--- config.mk ---
export PLATFORM = asap7
export DESIGN_NAME = cpu_sequencer
export DESIGN_NICKNAME = d
export VERILOG_FILES = /design/src/rtl/cpu_sequencer_pkg.sv /design/src/rtl/seq_amode_decode.sv /design/src/rtl/cpu_sequencer.sv
export SDC_FILE = /design/constraint.sdc
export NUM_CORES = 1
export LEC_CHECK = 0
export ABC_CLOCK_PERIOD_IN_PS = 240
export BUFFER_PORTS_ARGS = -buffer_cell BUFx2_ASAP7_75t_R
export CAP_MARGIN = 20
export CORE_ASPECT_RATIO = 1.5
export CORE_UTILIZATION = 43
export CORNER = TC
export DETAILED_ROUTE_END_ITERATION = 7
export PLACE_DENSITY = 0.78
export SKIP_LAST_GASP = 1
export SYNTH_ARGS = -nofsm -noshare
export SYNTH_HDL_FRONTEND = slang
export SYNTH_SLANG_ARGS = --single-unit
--- constraint.sdc ---
# times in ps, capacitances in fF
create_clock -name clk -period 240 [get_ports clk]
set_clock_uncertainty 20 [all_clocks]
set_input_delay 24 -clock clk [delete_from_list [all_inputs] [get_ports clk]]
set_output_delay 24 -clock clk [all_outputs]
set_load 2 [all_outputs]
--- src/rtl/cpu_sequencer_pkg.sv ---
// rtl/cpu_sequencer_pkg.sv - shared register names, state codes and memory-select codes
package cpu_sequencer_pkg;

    // Register addresses used by the sequencer's decode exceptions.
    localparam logic [3:0] PC  = 4'd0;
    localparam logic [3:0] SP  = 4'd1;
    localparam logic [3:0] SR  = 4'd2;
    localparam logic [3:0] CG2 = 4'd3;

    // Decoder instruction formats.
    localparam logic [1:0] FMT_DOUBLE  = 2'b00;
    localparam logic [1:0] FMT_SINGLE  = 2'b01;
    localparam logic [1:0] FMT_JUMP    = 2'b10;
    localparam logic [1:0] FMT_ILLEGAL = 2'b11;

    // Memory address source select.
    localparam logic [1:0] MSEL_PC  = 2'b00;
    localparam logic [1:0] MSEL_SRC = 2'b01;
    localparam logic [1:0] MSEL_DST = 2'b10;
    localparam logic [1:0] MSEL_SP  = 2'b11;

    typedef enum logic [3:0] {
        S_RST   = 4'd0,
        S_FETCH = 4'd1,
        S_SRCX  = 4'd2,
        S_SRCR  = 4'd3,
        S_DSTX  = 4'd4,
        S_DSTR  = 4'd5,
        S_EXEC  = 4'd6,
        S_WB    = 4'd7,
        S_IPC   = 4'd8,
        S_IPCW  = 4'd9,
        S_ISR   = 4'd10,
        S_ISRW  = 4'd11,
        S_IVEC  = 4'd12
    } state_t;

endpackage

--- src/rtl/seq_amode_decode.sv ---
// rtl/seq_amode_decode.sv - addressing-mode to memory-phase decode for the sequencer
//
// Purpose: combinational map from {fmt, As, Ad, srcA} to which memory phases the
// instruction needs, with the constant-generator exceptions folded in.
// Ports:
//   fmt      in  2  decoder format
//   As       in  2  source addressing mode
//   Ad       in  1  destination addressing mode
//   srcA     in  4  source register address
//   src_mem  out 1  source operand comes from memory
//   src_idx  out 1  source needs an index word fetched @PC first
//   src_inc  out 1  source register is post-incremented
//   dst_mem  out 1  destination is a memory location
module seq_amode_decode
    import cpu_sequencer_pkg::*;
(
    input  logic [1:0] fmt,
    input  logic [1:0] As,
    input  logic       Ad,
    input  logic [3:0] srcA,
    output logic       src_mem,
    output logic       src_idx,
    output logic       src_inc,
    output logic       dst_mem
);

    logic const_gen;
    logic has_operand;

    always_comb begin
        // R3 always generates a constant; R2 does so only for As=1x
        // (As=01 on R2 is absolute addressing and still reads memory).
        const_gen   = (srcA == CG2) || ((srcA == SR) && As[1]);
        has_operand = (fmt == FMT_DOUBLE) || (fmt == FMT_SINGLE);

        src_mem = has_operand && (As != 2'b00) && !const_gen;
        src_idx = src_mem && (As == 2'b01);
        src_inc = src_mem && (As == 2'b11);

        // Single-operand instructions write back to wherever the operand came from.
        dst_mem = 1'b0;
        if (fmt == FMT_DOUBLE) begin
            dst_mem = Ad;
        end else if (fmt == FMT_SINGLE) begin
            dst_mem = src_mem;
        end
    end

endmodule

--- src/rtl/cpu_sequencer.sv ---
// rtl/cpu_sequencer.sv - MSP430 core control FSM: fetch, operand, execute, writeback, interrupt entry
//
// Purpose: sequences the RegisterFile strobes and the memory handshake for each
// instruction and for interrupt entry.
// Ports:
//   clk, rst                      clock, asynchronous active-low reset
//   fmt, As, Ad, srcA, dstA       decoded instruction fields
//   no_wb, flags_en, jmp_take     decoded instruction attributes
//   irq, GIE                      interrupt request and global enable
//   mem_rdy                       memory completes current request
//   mem_req, mem_we, mem_sel      memory request, held until mem_rdy
//   ir_load, op_load              IR / operand latch strobes
//   IdxF, IF, SPF, INTACK, Ex,
//   srcInc, dstInc, RW            RegisterFile strobes (one cycle each)
//   state                         current state for debug
module cpu_sequencer
    import cpu_sequencer_pkg::*;
(
    input  logic       clk,
    input  logic       rst,
    input  logic [1:0] fmt,
    input  logic [1:0] As,
    input  logic       Ad,
    input  logic [3:0] srcA,
    input  logic [3:0] dstA,
    input  logic       no_wb,
    input  logic       flags_en,
    input  logic       jmp_take,
    input  logic       irq,
    input  logic       GIE,
    input  logic       mem_rdy,
    output logic       mem_req,
    output logic       mem_we,
    output logic [1:0] mem_sel,
    output logic       ir_load,
    output logic [1:0] op_load,
    output logic       IdxF,
    output logic       IF,
    output logic       SPF,
    output logic       INTACK,
    output logic       Ex,
    output logic       srcInc,
    output logic       dstInc,
    output logic       RW,
    output logic [3:0] state
);

    state_t state_q;
    state_t state_d;

    logic   src_mem;
    logic   src_idx;
    logic   src_inc;
    logic   dst_mem;

    state_t dst_entry;
    state_t src_entry;
    state_t boundary;
    logic   illegal_body;
    logic   jump_wb;

    seq_amode_decode u_amode (
        .fmt     (fmt),
        .As      (As),
        .Ad      (Ad),
        .srcA    (srcA),
        .src_mem (src_mem),
        .src_idx (src_idx),
        .src_inc (src_inc),
        .dst_mem (dst_mem)
    );

    always_ff @(posedge clk or negedge rst) begin
        if (!rst) begin
            state_q <= S_RST;
        end else begin
            state_q <= state_d;
        end
    end

    assign state = state_q;

    // Phase entry points, shared by several states.
    always_comb begin
        // Only double-operand instructions have a separate destination phase.
        dst_entry = ((fmt == FMT_DOUBLE) && dst_mem) ? S_DSTX : S_EXEC;
        if (!src_mem) begin
            src_entry = dst_entry;
        end else if (src_idx) begin
            src_entry = S_SRCX;
        end else begin
            src_entry = S_SRCR;
        end
        // irq is looked at only here, so a request arriving mid-instruction waits.
        boundary = (irq && GIE) ? S_IPC : S_FETCH;
        // The decoder points dstA at PC for jumps; a non-PC target is not a branch.
        jump_wb  = jmp_take && (dstA == PC);
        illegal_body = (fmt == FMT_ILLEGAL) &&
                       (state_q inside {S_SRCX, S_SRCR, S_DSTX, S_DSTR, S_EXEC, S_WB});
    end

    always_comb begin
        state_d = state_q;
        mem_req = 1'b0;
        mem_we  = 1'b0;
        mem_sel = MSEL_PC;
        ir_load = 1'b0;
        op_load = 2'b00;
        IdxF    = 1'b0;
        IF      = 1'b0;
        SPF     = 1'b0;
        INTACK  = 1'b0;
        Ex      = 1'b0;
        srcInc  = 1'b0;
        dstInc  = 1'b0;
        RW      = 1'b0;

        if (illegal_body) begin
            // Illegal opcode behaves as a NOP: abandon the body silently.
            state_d = S_FETCH;
        end else begin
            case (state_q)
                S_RST: begin
                    state_d = S_FETCH;
                end

                S_FETCH: begin
                    mem_req = 1'b1;
                    mem_sel = MSEL_PC;
                    if (mem_rdy) begin
                        IF      = 1'b1;
                        ir_load = 1'b1;
                        state_d = (fmt == FMT_ILLEGAL) ? S_FETCH : src_entry;
                    end
                end

                S_SRCX: begin
                    mem_req = 1'b1;
                    mem_sel = MSEL_PC;
                    if (mem_rdy) begin
                        IdxF    = 1'b1;
                        state_d = S_SRCR;
                    end
                end

                S_SRCR: begin
                    mem_req = 1'b1;
                    mem_sel = MSEL_SRC;
                    if (mem_rdy) begin
                        op_load[0] = 1'b1;
                        srcInc     = src_inc;
                        state_d    = dst_entry;
                    end
                end

                S_DSTX: begin
                    mem_req = 1'b1;
                    mem_sel = MSEL_PC;
                    if (mem_rdy) begin
                        IdxF    = 1'b1;
                        state_d = S_DSTR;
                    end
                end

                S_DSTR: begin
                    mem_req = 1'b1;
                    mem_sel = MSEL_DST;
                    if (mem_rdy) begin
                        op_load[1] = 1'b1;
                        state_d    = S_EXEC;
                    end
                end

                S_EXEC: begin
                    Ex = flags_en && (fmt != FMT_JUMP);
                    if (fmt == FMT_JUMP) begin
                        RW = jump_wb;
                    end else begin
                        RW = !dst_mem && !no_wb;
                    end
                    state_d = (dst_mem && !no_wb) ? S_WB : boundary;
                end

                S_WB: begin
                    mem_req = 1'b1;
                    mem_we  = 1'b1;
                    mem_sel = (fmt == FMT_SINGLE) ? MSEL_SRC : MSEL_DST;
                    if (mem_rdy) begin
                        state_d = boundary;
                    end
                end

                S_IPC: begin
                    SPF     = 1'b1;
                    state_d = S_IPCW;
                end

                S_IPCW: begin
                    mem_req = 1'b1;
                    mem_we  = 1'b1;
                    mem_sel = MSEL_SP;
                    if (mem_rdy) begin
                        state_d = S_ISR;
                    end
                end

                S_ISR: begin
                    SPF     = 1'b1;
                    state_d = S_ISRW;
                end

                S_ISRW: begin
                    mem_req = 1'b1;
                    mem_we  = 1'b1;
                    mem_sel = MSEL_SP;
                    if (mem_rdy) begin
                        state_d = S_IVEC;
                    end
                end

                S_IVEC: begin
                    INTACK  = 1'b1;
                    state_d = S_FETCH;
                end

                default: begin
                    state_d = S_FETCH;
                end
            endcase
        end
    end

endmodule

==> results of run 1 <==
==> area by class of cell <==
class / count / share of cell area
flip-flops and latches: 4 / 0.0761
inverters: 10 / 0.0256
clock buffers: 3 / 0.0110
multi-input cells: 80 / 0.442
repair buffers: 82 / 0.370
well taps: 44 / 0.0644
tie cells: 5 / 0.0110
==> layout by cell type (no fill, tap or decap), types with 3 or more instances in the layout <==
master / synthesis / routed
OAI21x1: 4 / 4
OA211x2: 5 / 5
OR4x1: 4 / 4
INVx2: 4 / 3
AND2x4: 0 / 3
OAI22x1: 3 / 3
AO21x1: 5 / 5
TIEHIx1: 1 / 4
AOI21x1: 4 / 4
BUFx6f: 1 / 11
OA21x2: 4 / 4
AND4x1: 5 / 5
BUFx2: 6 / 35
INVx1: 6 / 6
OR2x2: 4 / 4
NOR2x1: 5 / 4
BUFx3: 1 / 38
AND2x2: 9 / 6
DFFASRHQNx1: 4 / 4
NAND2x1: 6 / 6
AND3x1: 9 / 6
==> worst max-delay path, cell delays in order, from the launching register on <==
cell         delay (ps)
DFFASRHQNx1          58
BUFx6f               23
BUFx6f               18
AND2x4               21
AND4x1               35
AND4x1               30
BUFx3                20
==> report_power, final <==
group / internal [mW] / switching, mW / total, mW
Combinational: 0.259 / 0.202 / 0.461
Sequential: 0.0331 / 0.00705 / 0.0401
Clock: 0.0126 / 0.00790 / 0.0205
==> per-stage QoR <==
stage | instances | hold slack, ps | utilization | instance area, sq um
floorplan | 107 | -17.2 | - | 11.5
global placement | 210 | -1.21 | 0.730 | 17.8
detailed placement | 210 | -0.881 | 0.730 | 17.8
CTS | 225 | 7.90 | 0.798 | 19.5
global route | 228 | 8.80 | 0.818 | 19.9
finish | 228 | 8.94 | 0.818 | 19.9
==> cell families after synthesis <==
family / count (synthesis) / share of synthesized area
AOI/OAI and AO/OA: 32 / 0.338
xor gates and xnor gates: 1 / 0.0145
buffers and inverters: 18 / 0.105
DFF: 4 / 0.137
other: 2 / 0.00788
and+or+nand+nor: 47 / 0.398
==> layer usage <==
metal  share of wire  wire [um]  vias up
M5             0.064         24        0
M7                 0          0        -
M1                 -          -      530
M2              0.29        110      688
M6                 0          0        0
M4             0.080         30       20
M3              0.55        207       90
==> path summary, 6_finish.rpt <==
kind                               start       end  cells past startpoint
worst min register to register  state[3]  state[3]                      3
max in group asynchronous            rst  state[2]                      4
worst min-delay path                 rst  state[1]                      4
min in group clk                      Ad  state[1]                      5
worst max-delay path            state[3]    srcInc                      6
worst max register to register  state[0]  state[1]                      7
==> what timing repair did <==
action | 4_1_cts | 5_1_grt
hold buffers | 3 | 0
gates resized for setup | 9 | 7
hold endpoints to repair | 4 | 0
pin swaps | 6 | 5
setup buffers | 9 | 3
endpoints found under the setup margin | 18 | 18
==> impl_metrics.toml, run 1 <==
[worst_setup_path]
critical_path_class = "flop to output pin"
reg2reg_slack_ps = -42
startpoint_type = "flop"
crit_arrival_ps = 242
critPathCaptureType = "output pin"
cp_data_required_time_ps = 196
critPathMaxFanout = 6

[synth]
yosysTopAreaCell = "DFFASRHQNx1"
ys_seq_area_frac = 0.137
yosys.cell_types.count = 32
ys.flop_type = "DFFASRHQNx1"
yosys_warnings = 1
syn_area_per_cell_sq_um = 0.107
yosysTopAreaCellShare = 0.137
syn_area_sq_um = 11.1
ys_seq_elements = 4
synthTopCellsByArea = "DFFASRHQNx1 (14%), AND2x2 (7.1%), AND3x1 (7.1%)"
synthTopCellsByCount = "AND2x2 (9), AND3x1 (9), BUFx2 (6), INVx1 (6), NAND2x1 (6)"
ys_async_sr_fraction = 1.00
netlist_instances = 104

[sta]
tightest_slew_ps = 40.0
rsz0062_at_grt = "true"
finalSetupTns_ps = -600
period_needed_ps = 286
timing.final.ws_setup_ps = -46.1
hold_viol = 0
setup_violations = 18
period_share = 1.19
max_freq_ghz = 3.50
drv_slew = 0
slew_headroom = 0.875

[flow_run]
max_cap_violations = 0

[grt]
grt_use_total = 0.0934
grt_max_degree = 12
first_global_vias = 1378
grt.m2_usage = 0.166
grt.busiest_layer = "M3"
grt-ovfl-total = 0
m3_usage = 0.219
grt_pass1_wl_um = 607
use_m4 = 0.0220

[drt]
wl_per_cell_um = 1.64
drt-total-wl_um = 373
vias = 1328
ant_nets = 0
first_iter_violations = 22
via_per_inst = 5.82
first_pass_iters = 2
drc = 0

[cells_and_area]
largest_reg_flops = 4
multi_input_area_sq_um = 8.81
diodes = 0
regArea_sq_um = 1.52
syn_to_final_growth_pct = 79.6
drive_above_1_share = 0.658
layout.nets = 207
num-fill-cells = 126

[clocking]
clk_path_buf_depth = 2
htree_num_levels = 1
cts_tree = "built"
root_buffer = "BUFx2"
clkSinkCount = 4
clk_latency_ps = 34
clk_pin_slew_ps = 10
numCtsBuffers = 3

[floorplan]
die-area_sq_um = 50.5
dieHeight_um = 8.22
initial_core_util = 0.455
die_w_um = 6.15
io_pins = 40
core_sq_um = 24.4
core.rowCount = 22

[power_and_ir_drop]
p_total_uw = 522
irDropWorstVdd_mv = 10.9
leakagePower_nw = 19.8
powerDensity_mw_per_mm2 = 26200

[placement]
post-dp-hpwl_um = 282
post-place-ws_ps = -28.4
place.gp.congestion = 0.500
io_buffers = 38

[min_path]
hold_path.class = "input pin to asynchronous set/reset pin"

[status]
status = "finished with violations"
violations = "setup timing"
(Power assumes the default switching activity.)
==> run 2, diff against run 1 <==
==> constraint.sdc (replaced) <==
# times in ps, capacitances in fF
create_clock -name clk -period 240 [get_ports clk]
set_clock_uncertainty 20 [all_clocks]
set_input_delay 36 -clock clk [delete_from_list [all_inputs] [get_ports clk]]
set_output_delay 36 -clock clk [all_outputs]
set_load 2 [all_outputs]
==> run 2 against run 1 <==
Die area is the same. Worst hold slack lost 2.6 ps. Maximum frequency shrank 3.2%. Utilization grew 3.9 points. The flow still finishes with violations (setup timing). Highest routed layer unchanged.
==> impl_metrics.toml, run 2 (synthesis gave the netlist of run 1 again) <==
[status]
status = "finished with violations"
violations = "setup timing"

[worst_setup_path]
crit_end = "mem_sel[1]"
crit_cells = 6
startpoint = "state[1]"
reg2reg_slack_ps = -40
reg2reg_from = "state[1]"
crit_buf_inv = 3
crit_chain = "INVx2 -> BUFx3 -> OA21x2 -> OR3x1 -> AOI21x1 -> BUFx2"
critical_path_class = "flop to output pin"
cp_data_required_time_ps = 184
critPathMaxFanout = 4
reg2reg_to = "state[2]"
critPathCaptureType = "output pin"
max_stage_delay_ps = 70
reg2regPathDepth = 6
startpoint_type = "flop"
crit_arrival_ps = 240
crit_family = "flip-flops"
crit_slowest_cell = "DFFASRHQNx1"

[clocking]
htree_num_levels = 1
clkSinkCount = 4
numCtsBuffers = 3
clk_latency_ps = 34
clk_path_buf_depth = 2
cts_tree = "built"
root_buffer = "BUFx2"
clk_pin_slew_ps = 10

[drt]
vias = 1378
ant_nets = 0
via_per_inst = 5.89
drt-m2-wl_um = 114
drt-total-wl_um = 407
drc = 0
wl_m3_um = 239
first_pass_iters = 4
wl_per_cell_um = 1.74
m4_length_um = 39
first_iter_violations = 26

[grt]
grt.busiest_layer = "M3"
grt_max_degree = 10
grt_use_total = 0.0959
first_global_vias = 1408
use_m4 = 0.0343
grt.m2_usage = 0.162
m3_usage = 0.233
grt_pass1_wl_um = 606
grt-ovfl-total = 0

[power_and_ir_drop]
seq_power_share = 0.074
p_total_uw = 554
swShare = 0.408
switchingPower_uw = 226
power_frac_clock = 0.037
p_comb_frac = 0.889
internal_power_uw = 328
irDropWorstVdd_mv = 11.8
powerDensity_mw_per_mm2 = 26500
leakagePower_nw = 21.8

[sta]
setup_violations = 19
period_share = 1.23
drv_slew = 0
rsz0062_at_grt = "true"
whs_ps = 6.30
period_needed_ps = 296
tightest_slew_ps = 46.4
hold_viol = 0
max_freq_ghz = 3.38
finalSetupTns_ps = -778
timing.final.ws_setup_ps = -55.6
slew_headroom = 0.855

[cells_and_area]
final_common_cell = "BUFx3"
diodes = 0
largest_reg_flops = 4
syn_to_final_growth_pct = 88.3
fin_util = 0.857
drive_above_1_share = 0.668
num-fill-cells = 107
postLayoutCellArea_sq_um = 20.9
mostFrequentLayoutCells = "BUFx3 (42), BUFx2 (33), BUFx6f (16)"
layout.nets = 213

[placement]
post-dp-hpwl_um = 296
place.gp.congestion = 0.529
placed_cell_area_sq_um = 18.2
io_buffers = 38

[floorplan]
dieHeight_um = 8.22
core_sq_um = 24.4
die_w_um = 6.15
die-area_sq_um = 50.5
io_pins = 40
initial_core_util = 0.455
core.rowCount = 22

[flow_run]
max_cap_violations = 0

[min_path]
hold_path.class = "input pin to asynchronous set/reset pin"
run 2: power groups by stage:
stage | clock network (mW) | logic [mW] | registers (mW)
finish | 0.0203 | 0.493 | 0.0412
global route | 0.0221 | 0.507 | 0.0418
CTS | 0.0203 | 0.452 | 0.0404
detailed placement | 0 | 0.393 | 0.0406
global placement | 0 | 0.388 | 0.0404
floorplan | 0 | 0.263 | 0.0429
run 2: final cells by class:
| cell class | count | area, sq um | share of cell area |
|---|---|---|---|
| sequential | 4 | 1.52 | 0.0726 |
| tap | 44 | 1.28 | 0.0614 |
| tie | 5 | 0.219 | 0.0105 |
| multi-input combinational | 80 | 8.91 | 0.426 |
| inverter | 10 | 0.554 | 0.0265 |
| clock buffer | 3 | 0.219 | 0.0105 |
| timing repair buffer | 88 | 8.19 | 0.392 |
run 2: through the flow:
stage | worst slack (ps) | instances
floorplan | -28.1 | 107
global placement | -27.3 | 215
detailed placement | -31.3 | 215
CTS | -52.6 | 229
global route | -63.5 | 234
finish | -55.6 | 234
run 2: worst register-to-register path, stage by stage, from the launching register on:
cell and delay, ps:
DFFASRHQNx1 72, BUFx6f 30, BUFx6f 18, OR4x1 40, OR2x2 26, OA211x2 38
OAI22x1 14
run 2: worst min-delay path by stage:
| stage | cells after the start | start | endpoint | slack [ps] |
|---|---|---|---|---|
| finish | 3 | rst | state[3] | 6 |
| global route | 3 | rst | state[0] | 4 |
| CTS | 3 | rst | state[3] | 5 |
| detailed placement | 1 | rst | state[0] | 11 |
| global placement | 1 | rst | state[0] | 10 |
| floorplan | 0 | rst | state[0] | -5 |
run 2: routing by layer:
metal  part of all wire  vias to the layer above
M6                    0                        0
M1                    -                      542
M2                 0.28                      727
M7                    0                        -
M5                0.037                        0
M3                 0.59                       89
M4                0.096                       20
run 2: what timing repair did:
item / CTS / global route
resized for setup: 24 / 8
hold buffers: 2 / 0
endpoints found under the setup margin: 18 / 19
pin swaps: 11 / 5
endpoints found under the hold margin: 4 / 0
setup buffers: 10 / 5
==> run 3, diff against run 2 <==
- MAX_ROUTING_LAYER: default -> M5
==> run 3 against run 2 <==
The flow still finishes with violations (setup timing). Largest power group unchanged. Critical endpoint is now srcInc. Worst hold slack lost 2.0 ps. Sequential power shrank 1%. Die area is the same.
==> impl_metrics.toml, run 3 (synthesis gave the netlist of run 1 again) <==
[status]
status = "finished with violations"
violations = "setup timing"

[floorplan]
die-area_sq_um = 50.5
core.rowCount = 22
die_w_um = 6.15
core_sq_um = 24.4
dieHeight_um = 8.22
io_pins = 40
initial_core_util = 0.455

[placement]
post-place-ws_ps = -31.1
io_buffers = 38
post-dp-hpwl_um = 297
place.gp.congestion = 0.594

[drt]
drt-total-wl_um = 392
m4_length_um = 35
drt-m2-wl_um = 110
ant_nets = 0
first_pass_iters = 4
via_per_inst = 5.97
drc = 0
wl_per_cell_um = 1.68
first_iter_violations = 33
vias = 1391
wl_m3_um = 227

[grt]
grt_pass1_wl_um = 602
grt-ovfl-total = 0
grt_use_total = 0.125
grt_max_degree = 10
first_global_vias = 1377

[cells_and_area]
syn_to_final_growth_pct = 87.0
fin_util = 0.851
layout.nets = 212
drive_above_1_share = 0.661
final_common_cell = "BUFx3"
largest_reg_flops = 4
diodes = 0
mostFrequentLayoutCells = "BUFx3 (40), BUFx2 (32), BUFx6f (16)"
num-fill-cells = 112

[worst_setup_path]
crit_family = "simple AND/OR/NAND/NOR gates"
startpoint_type = "flop"
critPathMaxFanout = 7
critPathCaptureType = "output pin"
critical_path_class = "flop to output pin"
crit_arrival_ps = 240
crit_chain = "BUFx6f -> BUFx6f -> AND2x4 -> AND4x1 -> AND4x1 -> BUFx3"
cp_data_required_time_ps = 184
reg2reg_to = "state[2]"
max_stage_delay_ps = 57
crit_buf_inv = 3
reg2regPathDepth = 9
reg2reg_slack_ps = -39
crit_slowest_cell = "DFFASRHQNx1"
reg2reg_from = "state[3]"

[sta]
setup_violations = 18
hold_viol = 0
max_freq_ghz = 3.38
tightest_slew_ps = 43.9
timing.final.ws_setup_ps = -56.1
drv_slew = 0
period_share = 1.23
period_needed_ps = 296
rsz0062_at_grt = "true"
slew_headroom = 0.863

[clocking]
clk_path_buf_depth = 2
htree_num_levels = 1
clk_latency_ps = 34
cts_tree = "built"
clk_pin_slew_ps = 10
numCtsBuffers = 3
root_buffer = "BUFx2"
clkSinkCount = 4

[min_path]
hold_path.class = "input pin to asynchronous set/reset pin"

[power_and_ir_drop]
powerDensity_mw_per_mm2 = 26600
leakagePower_nw = 21.6
irDropWorstVdd_mv = 11.3

[flow_run]
max_cap_violations = 0
run 3: changes by cell type in the layout (fill, tap and decap cells not counted), sizes merged:
| cell | delta |
|---|---|
| BUF | -1 |
run 3: stage by stage:
stage | total power, mW | cells | hold slack, ps | instance area [sq um] | setup TNS, ps
floorplan | 0.306 | 107 | -5.16 | 11.6 | -127
finish | 0.553 | 233 | 4.34 | 20.7 | -719
global route | 0.568 | 233 | 3.84 | 20.7 | -806
detailed placement | 0.433 | 215 | 10.7 | 18.2 | -248
CTS | 0.507 | 229 | 4.22 | 19.9 | -711
global placement | 0.428 | 215 | 10.5 | 18.2 | -236
run 3: timing repair:
action / CTS / global route
hold endpoints to repair: 4 / 0
pin swaps: 12 / 11
resized for setup: 18 / 12
endpoints found under the setup margin: 18 / 19
setup buffers: 9 / 4
hold buffers: 2 / 0
run 3: power breakdown:
part           internal [mW]  switching (mW)
Clock                 0.0126         0.00786
Combinational          0.282           0.210
Sequential            0.0331         0.00766
run 3: area by class of cell:
type | instances | area [sq um] | share of cell area
timing repair buffer | 87 | 8.18 | 0.394
sequential | 4 | 1.52 | 0.0731
tap | 44 | 1.28 | 0.0618
multi-input combinational | 80 | 8.79 | 0.424
inverter | 10 | 0.539 | 0.0260
tie | 5 | 0.219 | 0.0105
clock buffer | 3 | 0.219 | 0.0105
run 3: per-layer routing:
metal  vias up  share of wire  GRT usage
M6           0              0          -
M4          20          0.089     0.0149
M3         101           0.58      0.227
M7           -              0          -
M1         540              -          -
M5           0          0.046     0.0303
M2         730           0.28      0.181
run 3: worst max path at each step:
stage,start,end,cells past startpoint
after floorplan,state[0],state[2],6
after global routing,state[3],srcInc,6
final,state[3],srcInc,6
after CTS,state[3],srcInc,6
after detailed placement,srcA[2],state[1],7
after global placement,srcA[2],state[2],7
run 3: worst min-delay path, delay by kind of cell:
family,cells,cell delay (ps)
buffers and inverters,3,49
